### src/rtl/factor_quiz_pkg.sv
// ---------------------------------------------------------------------------
// factor_quiz_pkg
// Shared constants for the factorization quiz sequencer: the 4-bit state
// codes seen by the seven-segment decoder, the state enum built on them,
// and the question / answer ROMs.
// ---------------------------------------------------------------------------
package factor_quiz_pkg;

   // State codes driven onto the STATE bus.
   localparam logic [3:0] ST_IDLE     = 4'b0001;
   localparam logic [3:0] ST_READY    = 4'b0010;
   localparam logic [3:0] ST_QUESTION = 4'b0011;
   localparam logic [3:0] ST_INPUT    = 4'b0100;
   localparam logic [3:0] ST_JUDGE    = 4'b0101;
   localparam logic [3:0] ST_RESULT   = 4'b0110;
   localparam logic [3:0] ST_DONE     = 4'b0111;

   typedef enum logic [3:0] {
      S_IDLE     = ST_IDLE,
      S_READY    = ST_READY,
      S_QUESTION = ST_QUESTION,
      S_INPUT    = ST_INPUT,
      S_JUDGE    = ST_JUDGE,
      S_RESULT   = ST_RESULT,
      S_DONE     = ST_DONE
   } state_t;

   localparam int NUM_Q_MAX = 8;

   // Question digit shown for each question index.
   localparam logic [3:0] ROM_Q [NUM_Q_MAX] =
      '{4'd9, 4'd4, 4'd7, 4'd5, 4'd6, 4'd8, 4'd3, 4'd2};

   // DIN selection index that names the expected prime for each question.
   localparam logic [3:0] ROM_A [NUM_Q_MAX] =
      '{4'd2, 4'd1, 4'd4, 4'd3, 4'd1, 4'd1, 4'd2, 4'd1};

endpackage

### src/rtl/factor_quiz_ctrl_btn_edge.sv
// ---------------------------------------------------------------------------
// btn_edge
// Brings one debounced button level into the CLK domain through a 2-flop
// synchronizer and turns its rising edge into a single-cycle pulse.
// A level that rises before edge k yields a pulse that is acted upon at
// edge k+2. Holding the button produces only one pulse.
//
// Ports:
//   CLK    in   system clock
//   nRST   in   synchronous active-low reset
//   level  in   debounced button level, active-high
//   pulse  out  one-cycle pulse on a synchronized rising edge
// ---------------------------------------------------------------------------
module btn_edge (
   input  logic CLK,
   input  logic nRST,
   input  logic level,
   output logic pulse
);

   logic sync1;
   logic sync2;
   logic prev;

   // NOTE: sequential state uses non-blocking assignments so every flop
   // samples the pre-edge value of its neighbour; blocking here would
   // collapse the synchronizer chain into a single stage.
   always_ff @(posedge CLK) begin
      if (!nRST) begin
         sync1 <= 1'b0;
         sync2 <= 1'b0;
         prev  <= 1'b0;
      end else begin
         sync1 <= level;
         sync2 <= sync1;
         prev  <= sync2;
      end
   end

   // Decoded from flops only, so the pulse is clean for one full cycle.
   assign pulse = sync2 & ~prev;

endmodule

### src/rtl/factor_quiz_ctrl.sv
// ---------------------------------------------------------------------------
// factor_quiz_ctrl
// Game sequencer for the factorization quiz board. Walks the question ROM,
// shows each number for a fixed time, lets the player step through answer
// indices, judges the selection and keeps a saturating score.
//
// Parameters:
//   TICK_DIV    CLK cycles per display tick
//   SHOW_TICKS  ticks spent in READY, QUESTION and RESULT
//   NUM_Q       questions per game (1..8)
//
// Ports:
//   CLK        in   system clock
//   nRST       in   synchronous active-low reset
//   BTN_START  in   start/restart button level
//   BTN_NEXT   in   advance answer selection level
//   BTN_ENTER  in   submit answer level
//   STATE      out  game state code to the decoder
//   QUE        out  question digit
//   DIN        out  answer selection index (0 = none)
//   SCORE      out  correct answers this game, saturating at 15
//   CORRECT    out  one-cycle pulse on a correct judgement
// ---------------------------------------------------------------------------
module factor_quiz_ctrl
   import factor_quiz_pkg::*;
#(
   parameter int TICK_DIV   = 50_000_000,
   parameter int SHOW_TICKS = 3,
   parameter int NUM_Q      = 4
) (
   input  logic       CLK,
   input  logic       nRST,
   input  logic       BTN_START,
   input  logic       BTN_NEXT,
   input  logic       BTN_ENTER,
   output logic [3:0] STATE,
   output logic [3:0] QUE,
   output logic [3:0] DIN,
   output logic [3:0] SCORE,
   output logic       CORRECT
);

   localparam int CYC_W  = (TICK_DIV > 1) ? $clog2(TICK_DIV) : 1;
   localparam int TICK_W = (SHOW_TICKS > 0) ? $clog2(SHOW_TICKS + 1) : 1;

   localparam logic [CYC_W-1:0]  CYC_LAST  = CYC_W'(TICK_DIV - 1);
   localparam logic [TICK_W-1:0] TICK_LAST = TICK_W'(SHOW_TICKS - 1);
   localparam logic [TICK_W-1:0] TICK_MAX  = TICK_W'(SHOW_TICKS);
   localparam logic [2:0]        Q_LAST    = 3'(NUM_Q - 1);

   logic start_p;
   logic next_p;
   logic enter_p;

   btn_edge u_start (.CLK(CLK), .nRST(nRST), .level(BTN_START), .pulse(start_p));
   btn_edge u_next  (.CLK(CLK), .nRST(nRST), .level(BTN_NEXT),  .pulse(next_p));
   btn_edge u_enter (.CLK(CLK), .nRST(nRST), .level(BTN_ENTER), .pulse(enter_p));

   state_t            state;
   logic [CYC_W-1:0]  cyc;
   logic [TICK_W-1:0] tcnt;
   logic [2:0]        q;

   // True on the last cycle of a timed state: the edge that would complete
   // tick number SHOW_TICKS. Timed states therefore last SHOW_TICKS*TICK_DIV.
   logic show_done;
   assign show_done = (cyc == CYC_LAST) && (tcnt == TICK_LAST);

   assign STATE = state;

   // NOTE: the question/answer ROMs are constants, so they need no reset;
   // only the real state registers below are cleared.
   always_ff @(posedge CLK) begin
      if (!nRST) begin
         state   <= S_IDLE;
         QUE     <= 4'd0;
         DIN     <= 4'd0;
         SCORE   <= 4'd0;
         CORRECT <= 1'b0;
         q       <= 3'd0;
         cyc     <= '0;
         tcnt    <= '0;
      end else begin
         CORRECT <= 1'b0;

         // Free-running display timer; any state change below overrides
         // these updates and restarts it from zero.
         if (cyc == CYC_LAST) begin
            cyc <= '0;
            if (tcnt != TICK_MAX) tcnt <= tcnt + 1'b1;
         end else begin
            cyc <= cyc + 1'b1;
         end

         case (state)
            S_IDLE: begin
               if (start_p) begin
                  state <= S_READY;
                  SCORE <= 4'd0;
                  q     <= 3'd0;
                  cyc   <= '0;
                  tcnt  <= '0;
               end
            end

            S_READY: begin
               if (show_done) begin
                  state <= S_QUESTION;
                  QUE   <= ROM_Q[q];
                  cyc   <= '0;
                  tcnt  <= '0;
               end
            end

            S_QUESTION: begin
               if (show_done) begin
                  state <= S_INPUT;
                  DIN   <= 4'd0;
                  cyc   <= '0;
                  tcnt  <= '0;
               end
            end

            S_INPUT: begin
               // ENTER takes priority and always suppresses a coincident NEXT.
               if (enter_p) begin
                  if (DIN != 4'd0) begin
                     state <= S_JUDGE;
                     cyc   <= '0;
                     tcnt  <= '0;
                  end
               end else if (next_p) begin
                  DIN <= (DIN == 4'd9) ? 4'd1 : DIN + 4'd1;
               end
            end

            S_JUDGE: begin
               if (DIN == ROM_A[q]) begin
                  CORRECT <= 1'b1;
                  if (SCORE != 4'd15) SCORE <= SCORE + 4'd1;
               end
               state <= S_RESULT;
               cyc   <= '0;
               tcnt  <= '0;
            end

            S_RESULT: begin
               if (show_done) begin
                  if (q == Q_LAST) begin
                     state <= S_DONE;
                  end else begin
                     q     <= q + 3'd1;
                     QUE   <= ROM_Q[3'(q + 3'd1)];
                     state <= S_QUESTION;
                  end
                  cyc  <= '0;
                  tcnt <= '0;
               end
            end

            S_DONE: begin
               if (start_p) begin
                  state <= S_READY;
                  SCORE <= 4'd0;
                  q     <= 3'd0;
                  cyc   <= '0;
                  tcnt  <= '0;
               end
            end

            default: begin
               state <= S_IDLE;
               cyc   <= '0;
               tcnt  <= '0;
            end
         endcase
      end
   end

endmodule

### config.mk
export PLATFORM = asap7
export DESIGN_NAME = factor_quiz_ctrl
export DESIGN_NICKNAME = d
export VERILOG_FILES = /design/src/rtl/factor_quiz_pkg.sv /design/src/rtl/factor_quiz_ctrl_btn_edge.sv /design/src/rtl/factor_quiz_ctrl.sv
export SDC_FILE = /design/constraint.sdc
export NUM_CORES = 1
export LEC_CHECK = 0
export BUFFER_PORTS_ARGS = -buffer_cell BUFx2_ASAP7_75t_R
export CORE_UTILIZATION = 30
export CORNER = TC
export DETAILED_ROUTE_END_ITERATION = 8
export PLACE_DENSITY_LB_ADDON = 0.08
export SETUP_SLACK_MARGIN = 20.0
export SLEW_MARGIN = 0
export SYNTH_ARGS = -nofsm -noshare
export SYNTH_HDL_FRONTEND = slang
export SYNTH_SLANG_ARGS = --single-unit
### constraint.sdc
# times in ps, capacitances in fF
create_clock -name CLK -period 699 [get_ports CLK]
set_clock_uncertainty 20 [all_clocks]
set_input_delay 0 -clock CLK [delete_from_list [all_inputs] [get_ports CLK]]
set_output_delay 0 -clock CLK [all_outputs]
set_load 1 [all_outputs]
Word-level counts from Yosys, hierarchy flattened. Memory sizes are Yosys's and may differ from the RTL's. Cells that the tools add are included. W data, S select, Z words.

Bits in latches: 0. Logic and storage cells: 119. ROM bits: 96. Output and inout port bits: 17. RAM bits: 0. Register bits after elaboration: 57. Memories: 3.

Equal/unequal tests: 25. Bitwise gates (word level): 8. Multipliers: 0. Reductions and logical operators: 14. Multiplexer cells: 45. Shift-type cells: 0. $add $sub $neg: 5. Div/mod/pow operators: 0. Magnitude comparators: 2.

Memories: (no name shown) (words 8, width 4, rd ports 1, clocked after Yosys merged registers in 0, write ports 0, line factor_quiz_ctrl.sv:153) `QUE <= ROM_Q[3'(q + 3'd1)];`; (no name shown) (words 8, width 4, rd ports 1, clocked after Yosys merged registers in 0, write ports 0, line factor_quiz_ctrl.sv:138) `if (DIN == ROM_A[q]) begin`; (no name shown) (words 8, width 4, rd ports 1, clocked after Yosys merged registers in 0, write ports 0, line factor_quiz_ctrl.sv:109) `QUE <= ROM_Q[q];`.

Operators by type and width (number): $mux W26 (5); $mux W4 (22); $pmux W26 S3 (1); $add A26 B1 Y26 const B (1); $eq A26 B26 Y1 const B (1); $pmux W4 S2 (3); $pmux W4 S6 (1); $ne A2 B2 Y1 const B (11); $eq A4 B3 Y1 const B (4); $reduce_and A4 Y1 (4); $mux W2 (6); $mux W3 (4); $add A4 B1 Y4 const B (2); $eq A4 B2 Y1 const B (2); $ge A4 B4 Y1 const B (2); $not A3 Y4 (2); $reduce_bool A2 Y1 (4); $pmux W2 S3 (1); $pmux W3 S2 (1); $reduce_and A6 Y1 (1); $eq A4 B1 Y1 const B (1); $eq A4 B4 Y1 (1); $eq A4 B4 Y1 const B (1); $ne A4 B4 Y1 const B (1); other kinds (13) (17).

Depth between registers and ports, before layout. Gate-level depths: netlist (run 1).

Depth in word-level cells: 8. Depth in mapped cells: 8.

By module. A second synthesis (run 1) with hierarchy kept.

Cells, all modules: 347. Area total of the unflattened synthesis: 43.827 um^2.

By module, submodules not included: factor_quiz_ctrl (sequential area each 13.705 um^2, times used 1, cells an instance 320, area an instance 39.147 um^2); btn_edge (sequential area each 0.875 um^2, times used 3, cells an instance 9, area an instance 1.560 um^2).

Least setup slack after synthesis (run 1). OpenSTA, ideal clock, no wires.

Path kind: register -> register. From: register cyc[0]. To: register DIN[3]. Arrival: 325.1 ps. Path slack: 334.3 ps. Required time: 659.4 ps. Stages on the path, launching flop included: 9. Period minus slack after synthesis: 364.7 ps. Path buffers: 2. Setup time: 19.6 ps. Path through: DFFHQNx1 > OR5x1 > OR3x1 > BUFx3 > OR4x1 > BUFx6f > OA21x2 > OR4x1 > AOI211x1.

Word-level cells in the longest chain between the ends: 4.

RTL lines: from (decl) (line factor_quiz_ctrl.sv:60) `logic [CYC_W-1:0] cyc;`; from (signal assigned) (line factor_quiz_ctrl.sv:92) `cyc <= cyc + 1'b1;`; $eq A26 B26 Y1 (line factor_quiz_ctrl.sv:67) `assign show_done = (cyc == CYC_LAST) && (tcnt == TICK_LAST);`; $logic_and A1 B1 Y1 (line factor_quiz_ctrl.sv:67); $ne A2 B2 Y1 (no line); $reduce_and A4 Y1 (no line); to (signal assigned) (line factor_quiz_ctrl.sv:133) `DIN <= (DIN == 4'd9) ? 4'd1 : DIN + 4'd1;`; to (decl) (line factor_quiz_ctrl.sv:38) `output logic [3:0] DIN,`.

No other way between the ends. A chain may end at the register's enable or synchronous reset.

Worst setup path after layout (run 1).
From: register cyc[21]. To: register cyc[23].

Word-level cells in the longest chain between the ends: 5.

RTL lines: $add A26 B1 Y26 / $eq A26 B26 Y1 (equally long branches) (line factor_quiz_ctrl.sv:92, factor_quiz_ctrl.sv:67, factor_quiz_ctrl.sv:88); $mux W26 (line factor_quiz_ctrl.sv:88) `if (cyc == CYC_LAST) begin`; $mux W26 (line factor_quiz_ctrl.sv:127) `if (DIN != 4'd0) begin`; $mux W26 (line factor_quiz_ctrl.sv:126) `if (enter_p) begin`; $pmux W26 S3 * (line factor_quiz_ctrl.sv:95) `case (state)`.

Every way passes the cells marked *; elsewhere a longest branch is shown, timed or not.

==> results.cfg, run 1 <==
[status]
status = finished clean

[yosys]
avgSynthCellArea_um2 = 0.127
netlist_instances = 336
synth_top_area_share_pct = 38.4
async_reset_ff_share_pct = 0
yosysWarningCount = 1
synth.cell_area_um2 = 42.5
yosys-top-cells-area = DFFHQNx1 38%, AND3x1 6.4%, NAND2x1 5.6%
synth_most_common_cell = DFFHQNx1
syn_nets = 341
synth_common_cells = 56 x DFFHQNx1, 34 x INVx1, 31 x AND3x1
yosys_register_bits = 56
yosysUniqueCellTypes = 29
synth_largest_area_cell = DFFHQNx1
synth_seq_area_share_pct = 38.4
synthFlopType = DFFHQNx1

[setup_path]
worst_ep_required_time_ps = 741
arrival_ps = 470
crit_chain = OR4x1 -> OR5x1 -> OR5x1 -> OR2x2 -> AND3x1 -> OA211x2
r2r.worst_path.cells = 6
worstSetupPathType = reg -> reg
critPathCaptureType = flop
worstReg2RegStart = cyc[21]$_SDFF_PN0_
path_delay_family = simple AND/OR/NAND/NOR gates
reg2reg_to = cyc[23]$_SDFF_PN0_
crit_fanout = 24
critPathMostFrequentCell = OR5x1
slowest_stage = OA211x2
worstPathBufferInverterCount = 0
rrSetupSlack_ps = 271
cp_slowest_stage_delay_ps = 75
cp-start-kind = flop

[grt]
grt_max_degree = 25
track_usage_pct = 5.09
grt_pass1_vias = 2796
m2_usage_pct = 11.7
grt_busiest_layer = M2
m4_usage_pct = 1.85
grt_pass1_wl_um = 1270
use_m3_pct = 9.69
grt.overflow.total = 0

[layout]
antenna_cells = 0
final_area_um2 = 47.1
syn2layout_area_growth_pct = 10.6
fill_cells = 676
drive_gt1_share_pct = 31.4
final_util_pct = 34.1
nets = 367

[drt]
drt_iter0_markers = 51
drc = 0
wl_per_cell_um = 1.72
vias_per_cell = 6.42
drtAntennaViolNets = 0
drt_pass1_iterations = 3
vias = 2884
drt-total-wl_um = 772

[sta]
rsz0062_at_grt = no
max_slew_margin_pct = 48.7
setup_tns_ps = 0
post-route-min-period_ps = 428
final_max_slew_viol_count = 0
worst_pin_slew_ps = 164
timing.fmax_mhz = 2340
hold_viol = 0
setup_ws_ps = 271
setup_viol = 0
post-route-period-util_pct = 61.2

[floorplan]
initial_utilization_pct = 30.8
io_pins = 22
die_h_um = 13.9
die_w_um = 13.9
rows = 43
core-area_um2 = 138
dieArea_um2 = 193

[cts]
cts_resized = 0
cts_tree = done
cts_buffers = 5
cts-root-buf = BUFx4
clock_sinks = 56
htree_levels = 2
cts_buffer_depth = 2
path_clk_slew_ps = 33
clk_latency_ps = 63

[placement]
place_area_um2 = 45.0
place_congestion = 0.527
pre_cts_ws_ps = 273
place_hpwl_um = 523
port_buffers = 20

[job]
cap_violations = 0

[worst_hold_path]
min_from = nRST
worstHoldEndpoint = STATE[0]$_SDFFE_PN1P_
min_path_type = in -> reg
holdPathStages = 5

[power]
p_leak_nw = 43.2
ir_drop_uv = 1060
power_density_nw_per_um2 = 4390
how the worst max path moves through the flow:
stage / start / end / slack [ps] / depth (start not counted)
finish: cyc[21]$_SDFF_PN0_ / cyc[23]$_SDFF_PN0_ / 271 / 6
global route: cyc[21]$_SDFF_PN0_ / cyc[23]$_SDFF_PN0_ / 255 / 6
CTS: cyc[21]$_SDFF_PN0_ / cyc[23]$_SDFF_PN0_ / 271 / 6
detailed placement: cyc[21]$_SDFF_PN0_ / cyc[23]$_SDFF_PN0_ / 273 / 6
global placement: cyc[21]$_SDFF_PN0_ / cyc[23]$_SDFF_PN0_ / 276 / 6
floorplan: cyc[0]$_SDFF_PN0_ / DIN[3]$_SDFFE_PN0P_ / 334 / 8
registers in the layout (all words and copies together) (netlist names), 2 cells and up:
signal,count
DIN,4
QUE,4
cyc,26
STATE,3
SCORE,4
tcnt,2
q,3
layout by cell type, fill, tap and decap left out, types with 2 or more instances in the layout:
cell type,synthesis,layout
NAND2x1,27,27
BUFx4,0,5
BUFx2,16,38
OR5x1,8,8
INVx1,34,34
AO21x1,10,10
AND5x1,2,2
OA211x2,11,11
NAND3x1,2,2
XOR2x2,8,8
AND3x1,31,31
OA21x2,13,13
DFFHQNx1,56,56
AOI211x1,3,3
XNOR2x2,6,6
AND2x2,18,18
OR3x1,24,24
AND4x1,6,6
AO221x1,4,4
NOR2x1,12,12
OAI21x1,9,9
OR2x2,11,11
INVx5,0,2
AOI21x1,5,5
OR4x1,13,13
repair_timing:
action | CTS | global route
hold buffers | 18 | 0
setup buffers | 0 | 0
endpoints found under the setup margin | 0 | 0
endpoints found under the hold margin | 21 | 0
routing by layer:
layer | share of wire, % | routed length, µm | up-vias
M7 | 0 | 0 | -
M6 | 0 | 0 | 0
M5 | 2.5 | 19 | 0
M4 | 5.1 | 39 | 20
M3 | 46 | 357 | 89
M2 | 46 | 356 | 1563
M1 | - | - | 1212
where the power goes:
part	switching [mW]	total (mW)	internal, mW
Clock	0.0342	0.0498	0.0156
Sequential	0.00791	0.109	0.102
Combinational	0.0250	0.0474	0.0224
Total	0.0671	0.207	0.140
cell families after synthesis:
group | after synthesis | share of synthesized area, %
other cells | 1 | 0.103
flops | 56 | 38.4
fa+ha+maj | 1 | 0.308
xor+xnor | 14 | 5.28
simple gates | 154 | 33.3
compound gates | 57 | 15.5
buf+inv | 53 | 7.13
metrics by stage:
stage	hold WS, ps	power [mW]	instances
after floorplan	-14.0	0.155	336
after global placement	2.56	0.160	423
after detailed placement	2.66	0.160	423
after CTS	8.04	0.209	449
after global routing	11.8	0.214	449
final	8.22	0.207	449
worst reg2reg max path, stage delays in order (launching register included):
cell and delay (ps):
DFFHQNx1 67, OR4x1 55, OR5x1 49, OR5x1 60
OR2x2 30, AND3x1 69, OA211x2 78
cell type report:
class | count | area (µm²) | area share [%]
Tie cell | 1 | 0.0437 | 0.0929
Clock buffer | 5 | 0.510 | 1.08
Sequential cell | 56 | 16.3 | 34.7
Timing Repair Buffer | 38 | 2.77 | 5.89
Multi-Input combinational cell | 226 | 23.1 | 49.2
Inverter | 34 | 1.49 | 3.16
Tap cell | 86 | 2.51 | 5.33
Clock inverter | 3 | 0.277 | 0.589
Power figures use the tool's default switching activity.
==> run 2: changes to the inputs <==
==> constraint.sdc (replaced) <==
# times in ps, capacitances in fF
create_clock -name CLK -period 385 [get_ports CLK]
set_clock_uncertainty 20 [all_clocks]
set_input_delay 0 -clock CLK [delete_from_list [all_inputs] [get_ports CLK]]
set_output_delay 0 -clock CLK [all_outputs]
set_load 1 [all_outputs]
==> results.cfg, run 2 (synthesized netlist as in run 1, its figures left out) <==
[worst_hold_path]
holdPathStages = 5
min_path_type = in -> reg
min_from = nRST
worstHoldEndpoint = q[0]$_SDFFE_PN0P_

[layout]
regArea_um2 = 16.3
instances_no_fill = 482
final_util_pct = 36.5
antenna_cells = 0
multi_input_area_um2 = 23.2
syn2layout_area_growth_pct = 18.3
layout_commonest_cell = DFFHQNx1
fill_cells = 696
largest-register = cyc
mostFrequentLayoutCells = 56 x DFFHQNx1, 39 x BUFx2, 34 x INVx1
drive_gt1_share_pct = 37.6
nets = 400
final_area_um2 = 50.3
largest_reg_flops = 26

[setup_path]
worstReg2RegStart = cyc[23]$_SDFF_PN0_
critPathCaptureType = flop
worstSetupPathType = reg -> reg
worst_ep_required_time_ps = 424
crit_fanout = 7
r2r.worst_path.cells = 6
reg2reg_to = QUE[2]$_SDFFE_PN0P_
rrSetupSlack_ps = 26
arrival_ps = 398
cp-start-kind = flop

[sta]
hold_slack_ps = 8.74
final_max_slew_viol_count = 0
max_slew_margin_pct = 72.7
setup_ws_ps = 26.1
timing.fmax_mhz = 2790
rsz0062_at_grt = yes
setup_tns_ps = 0
worst_pin_slew_ps = 87.3
post-route-period-util_pct = 93.2
hold_viol = 0
post-route-min-period_ps = 359
setup_viol = 0

[drt]
wl_per_cell_um = 1.73
drt_iter0_markers = 66
drt-total-wl_um = 835
drc = 0
drt_pass1_iterations = 2
vias = 3135
drtAntennaViolNets = 0
vias_per_cell = 6.50

[placement]
port_buffers = 20
place_hpwl_um = 584
pre_cts_ws_ps = 5.68
dp.cells = 448
place_area_um2 = 47.3
place_congestion = 0.518

[status]
status = finished clean

[cts]
cts_buffer_depth = 2
clock_sinks = 56
cts_buffers = 5
cts_tree = done
cts-root-buf = BUFx4
path_clk_slew_ps = 32
clk_latency_ps = 62
htree_levels = 2

[floorplan]
rows = 43
die_h_um = 13.9
core-area_um2 = 138
initial_utilization_pct = 30.8
die_w_um = 13.9
dieArea_um2 = 193
io_pins = 22

[power]
p_leak_nw = 50.0
ir_drop_uv = 2290
p_seq_share_pct = 47.1
pwr-share-comb_pct = 26.7
switchingPower_mw = 0.120
swShare_pct = 29.3
power_density_nw_per_um2 = 8120
clkPwrFrac_pct = 26.2
power.total_mw = 0.408
p_int_mw = 0.289

[grt]
grt_pass1_wl_um = 1360
grt_max_degree = 19
track_usage_pct = 5.49
grt.overflow.total = 0
grt_pass1_vias = 2854

[job]
cap_violations = 0
-- run 2: cell types whose count changed in the layout (fill, tap and decap cells not counted), sizes merged --
cell,previous run,this run
INV,37,34
BUF,43,79
-- run 2: worst max path at each step --
stage	start	endpoint	slack (ps)	depth (start not counted)
6_report	cyc[23]$_SDFF_PN0_	QUE[2]$_SDFFE_PN0P_	26	6
5_1_grt	cyc[23]$_SDFF_PN0_	QUE[3]$_SDFFE_PN0P_	20	6
4_1_cts	cyc[22]$_SDFF_PN0_	QUE[3]$_SDFFE_PN0P_	15	6
3_5_place_dp	cyc[23]$_SDFF_PN0_	QUE[3]$_SDFFE_PN0P_	6	6
3_3_place_gp	cyc[23]$_SDFF_PN0_	QUE[3]$_SDFFE_PN0P_	9	6
2_1_floorplan	cyc[0]$_SDFF_PN0_	DIN[3]$_SDFFE_PN0P_	20	8
-- run 2: layout make-up --
cell class / count / share of cell area [%]
multi-input cells: 226 / 46.0
well taps: 86 / 4.98
clock buffers: 8 / 2.06
inverters: 34 / 2.95
flip-flops and latches: 56 / 32.4
repair buffers: 71 / 11.4
tie cells: 1 / 0.0869
-- run 2: timing repair --
action,CTS,global route
hold buffers,19,0
pin swaps,5,4
setup buffers,3,4
hold endpoints to repair,19,0
resized for setup,1,1
gates cloned,0,0
endpoints found under the setup margin,21,22
-- run 2: power by group through the flow --
stage                     clock (mW)  combinational [mW]  sequential [mW]
after CTS                      0.109               0.110            0.193
final                          0.107               0.109            0.192
after detailed placement           0               0.106            0.200
after global routing           0.115               0.115            0.193
after global placement             0               0.107            0.200
after floorplan                    0              0.0836            0.197
-- run 2: metal layers --
metal / share of wire (%) / wire length (µm) / GRT usage, %
M2: 48 / 399 / 13.8
M4: 5.6 / 47 / 1.89
M6: 0 / 0 / 0
M7: 0 / 0 / 0
M5: 2.5 / 21 / 1.73
M3: 44 / 367 / 9.61
-- run 2: critical path, stage by stage (launching register included) --
cell and delay (ps):
DFFHQNx1 57, OR4x1 51, OR5x1 45, OR5x1 52, OR5x2 72, BUFx3 28, OA211x2 30
==> run 3: changes to the inputs <==
--- a/config.mk
+++ b/config.mk
@@ -8,6 +8,7 @@
 export BUFFER_PORTS_ARGS = -buffer_cell BUFx2_ASAP7_75t_R
 export CORE_UTILIZATION = 30
 export CORNER = TC
+export CTS_BUF_LIST = BUFx4_ASAP7_75t_R BUFx8_ASAP7_75t_R
 export DETAILED_ROUTE_END_ITERATION = 8
 export PLACE_DENSITY_LB_ADDON = 0.08
 export SETUP_SLACK_MARGIN = 20.0
==> results.cfg, run 3 (synthesized netlist as in run 1, its figures left out) <==
[status]
status = finished clean

[layout]
mostFrequentLayoutCells = 56 x DFFHQNx1, 39 x BUFx2, 34 x INVx1
fill_cells = 693
largest_reg_flops = 26
drive_gt1_share_pct = 37.6
nets = 400
largest-register = cyc
syn2layout_area_growth_pct = 17.8
antenna_cells = 0
layout_commonest_cell = DFFHQNx1

[grt]
grt_max_degree = 19
grt.overflow.total = 0
grt_pass1_wl_um = 1360
track_usage_pct = 5.47
grt_pass1_vias = 2862

[setup_path]
critical_path_cell_count = 6
worst_ep_required_time_ps = 427
slowest_stage = OR5x2
arrival_ps = 401
crit_fanout = 7
cp_slowest_stage_delay_ps = 71
reg2reg_to = QUE[2]$_SDFFE_PN0P_
critPathCaptureType = flop
crit_chain = OR4x1 -> OR5x1 -> OR5x1 -> OR5x2 -> BUFx3 -> OA211x2
path_delay_family = simple AND/OR/NAND/NOR gates
worstPathBufferInverterCount = 1
worstSetupPathType = reg -> reg
critPathMostFrequentCell = OR5x1
r2r.worst_path.cells = 6
rrSetupSlack_ps = 26
cp-start-kind = flop
worstReg2RegStart = cyc[20]$_SDFF_PN0_

[power]
power_density_nw_per_um2 = 7830
ir_drop_uv = 2280
p_leak_nw = 49.6

[placement]
place_congestion = 0.518
place_hpwl_um = 584
port_buffers = 20

[worst_hold_path]
holdPathStages = 5
worstHoldEndpoint = q[0]$_SDFFE_PN0P_
min_path_type = in -> reg
min_from = nRST

[cts]
cts_tree = done
cts_buffer_depth = 2
path_clk_slew_ps = 31
cts-root-buf = BUFx4
htree_levels = 2
clock_sinks = 56
cts_buffers = 5
clk_latency_ps = 61

[floorplan]
rows = 43
die_w_um = 13.9
initial_utilization_pct = 30.8
core-area_um2 = 138
dieArea_um2 = 193
die_h_um = 13.9
io_pins = 22

[drt]
wl_m4_um = 46
wl_per_cell_um = 1.73
drt-total-wl_um = 832
drt_iter0_markers = 48
drc = 0
vias_per_cell = 6.41
vias = 3089
drtAntennaViolNets = 0
wl_m2_um = 398
drt_pass1_iterations = 3
route.m3.wl_um = 367

[sta]
post-route-min-period_ps = 359
max_slew_margin_pct = 73.1
hold_viol = 0
final_max_slew_viol_count = 0
worst_pin_slew_ps = 86.0
setup_viol = 0
rsz0062_at_grt = yes
hold_slack_ps = 8.86
setup_tns_ps = 0
post-route-period-util_pct = 93.2
timing.fmax_mhz = 2790

[job]
cap_violations = 0
## run 3: layout make-up
type | instances | area, µm² | area share (%)
clock inverter | 2 | 0.117 | 0.233
tie | 1 | 0.0437 | 0.0873
clock buffer | 6 | 0.685 | 1.37
inverter | 34 | 1.49 | 2.97
timing repair buffer | 71 | 5.76 | 11.5
multi-input combinational | 226 | 23.2 | 46.2
sequential | 56 | 16.3 | 32.6
tap | 86 | 2.51 | 5.01
## run 3: what timing repair did
action,in CTS,in global routing
endpoints found under the hold margin,19,0
setup buffers,3,4
gates cloned,0,0
setup endpoints to repair,21,22
gates resized for setup,1,1
pin swaps,5,4
hold buffers,19,0
## run 3: tightest hold or removal path, cell delays in order
cell	delay [ps]
BUFx2	15
BUFx2	17
BUFx2	26
INVx1	33
AOI21x1	14
## run 3: worst max-delay path by stage
stage | startpoint | endpoint | slack, ps
floorplan | cyc[0]$_SDFF_PN0_ | DIN[3]$_SDFFE_PN0P_ | 20
global placement | cyc[23]$_SDFF_PN0_ | QUE[3]$_SDFFE_PN0P_ | 9
detailed placement | cyc[23]$_SDFF_PN0_ | QUE[3]$_SDFFE_PN0P_ | 6
CTS | cyc[22]$_SDFF_PN0_ | QUE[3]$_SDFFE_PN0P_ | 16
global route | cyc[23]$_SDFF_PN0_ | QUE[2]$_SDFFE_PN0P_ | 20
finish | cyc[20]$_SDFF_PN0_ | QUE[2]$_SDFFE_PN0P_ | 26
## run 3: metrics by stage
| stage | power (mW) | instances | utilization (%) | cell area, µm² | setup slack [ps] |
|---|---|---|---|---|---|
| 3_3_place_gp | 0.307 | 448 | 34.3 | 47.3 | 9.48 |
| 5_1_grt | 0.407 | 482 | 36.3 | 50.1 | 19.7 |
| 2_1_floorplan | 0.281 | 336 | - | 42.5 | 20.3 |
| 3_5_place_dp | 0.307 | 448 | 34.3 | 47.3 | 5.68 |
| 6_report | 0.392 | 482 | 36.3 | 50.1 | 26.4 |
| 4_1_cts | 0.396 | 478 | 36.1 | 49.7 | 15.7 |
## run 3: per-layer routing
layer / share of wire, % / global-route usage [%]
M3: 44 / 9.66
M6: 0 / 0
M4: 5.5 / 1.89
M5: 2.4 / 1.67
M7: 0 / 0
M2: 48 / 13.7
## run 3: power breakdown
| group | total [mW] | switching [mW] | internal, mW |
|---|---|---|---|
| logic | 0.109 | 0.0551 | 0.0540 |
| registers | 0.192 | 0.00805 | 0.184 |
| clock network | 0.0906 | 0.0568 | 0.0338 |
| total | 0.392 | 0.120 | 0.272 |
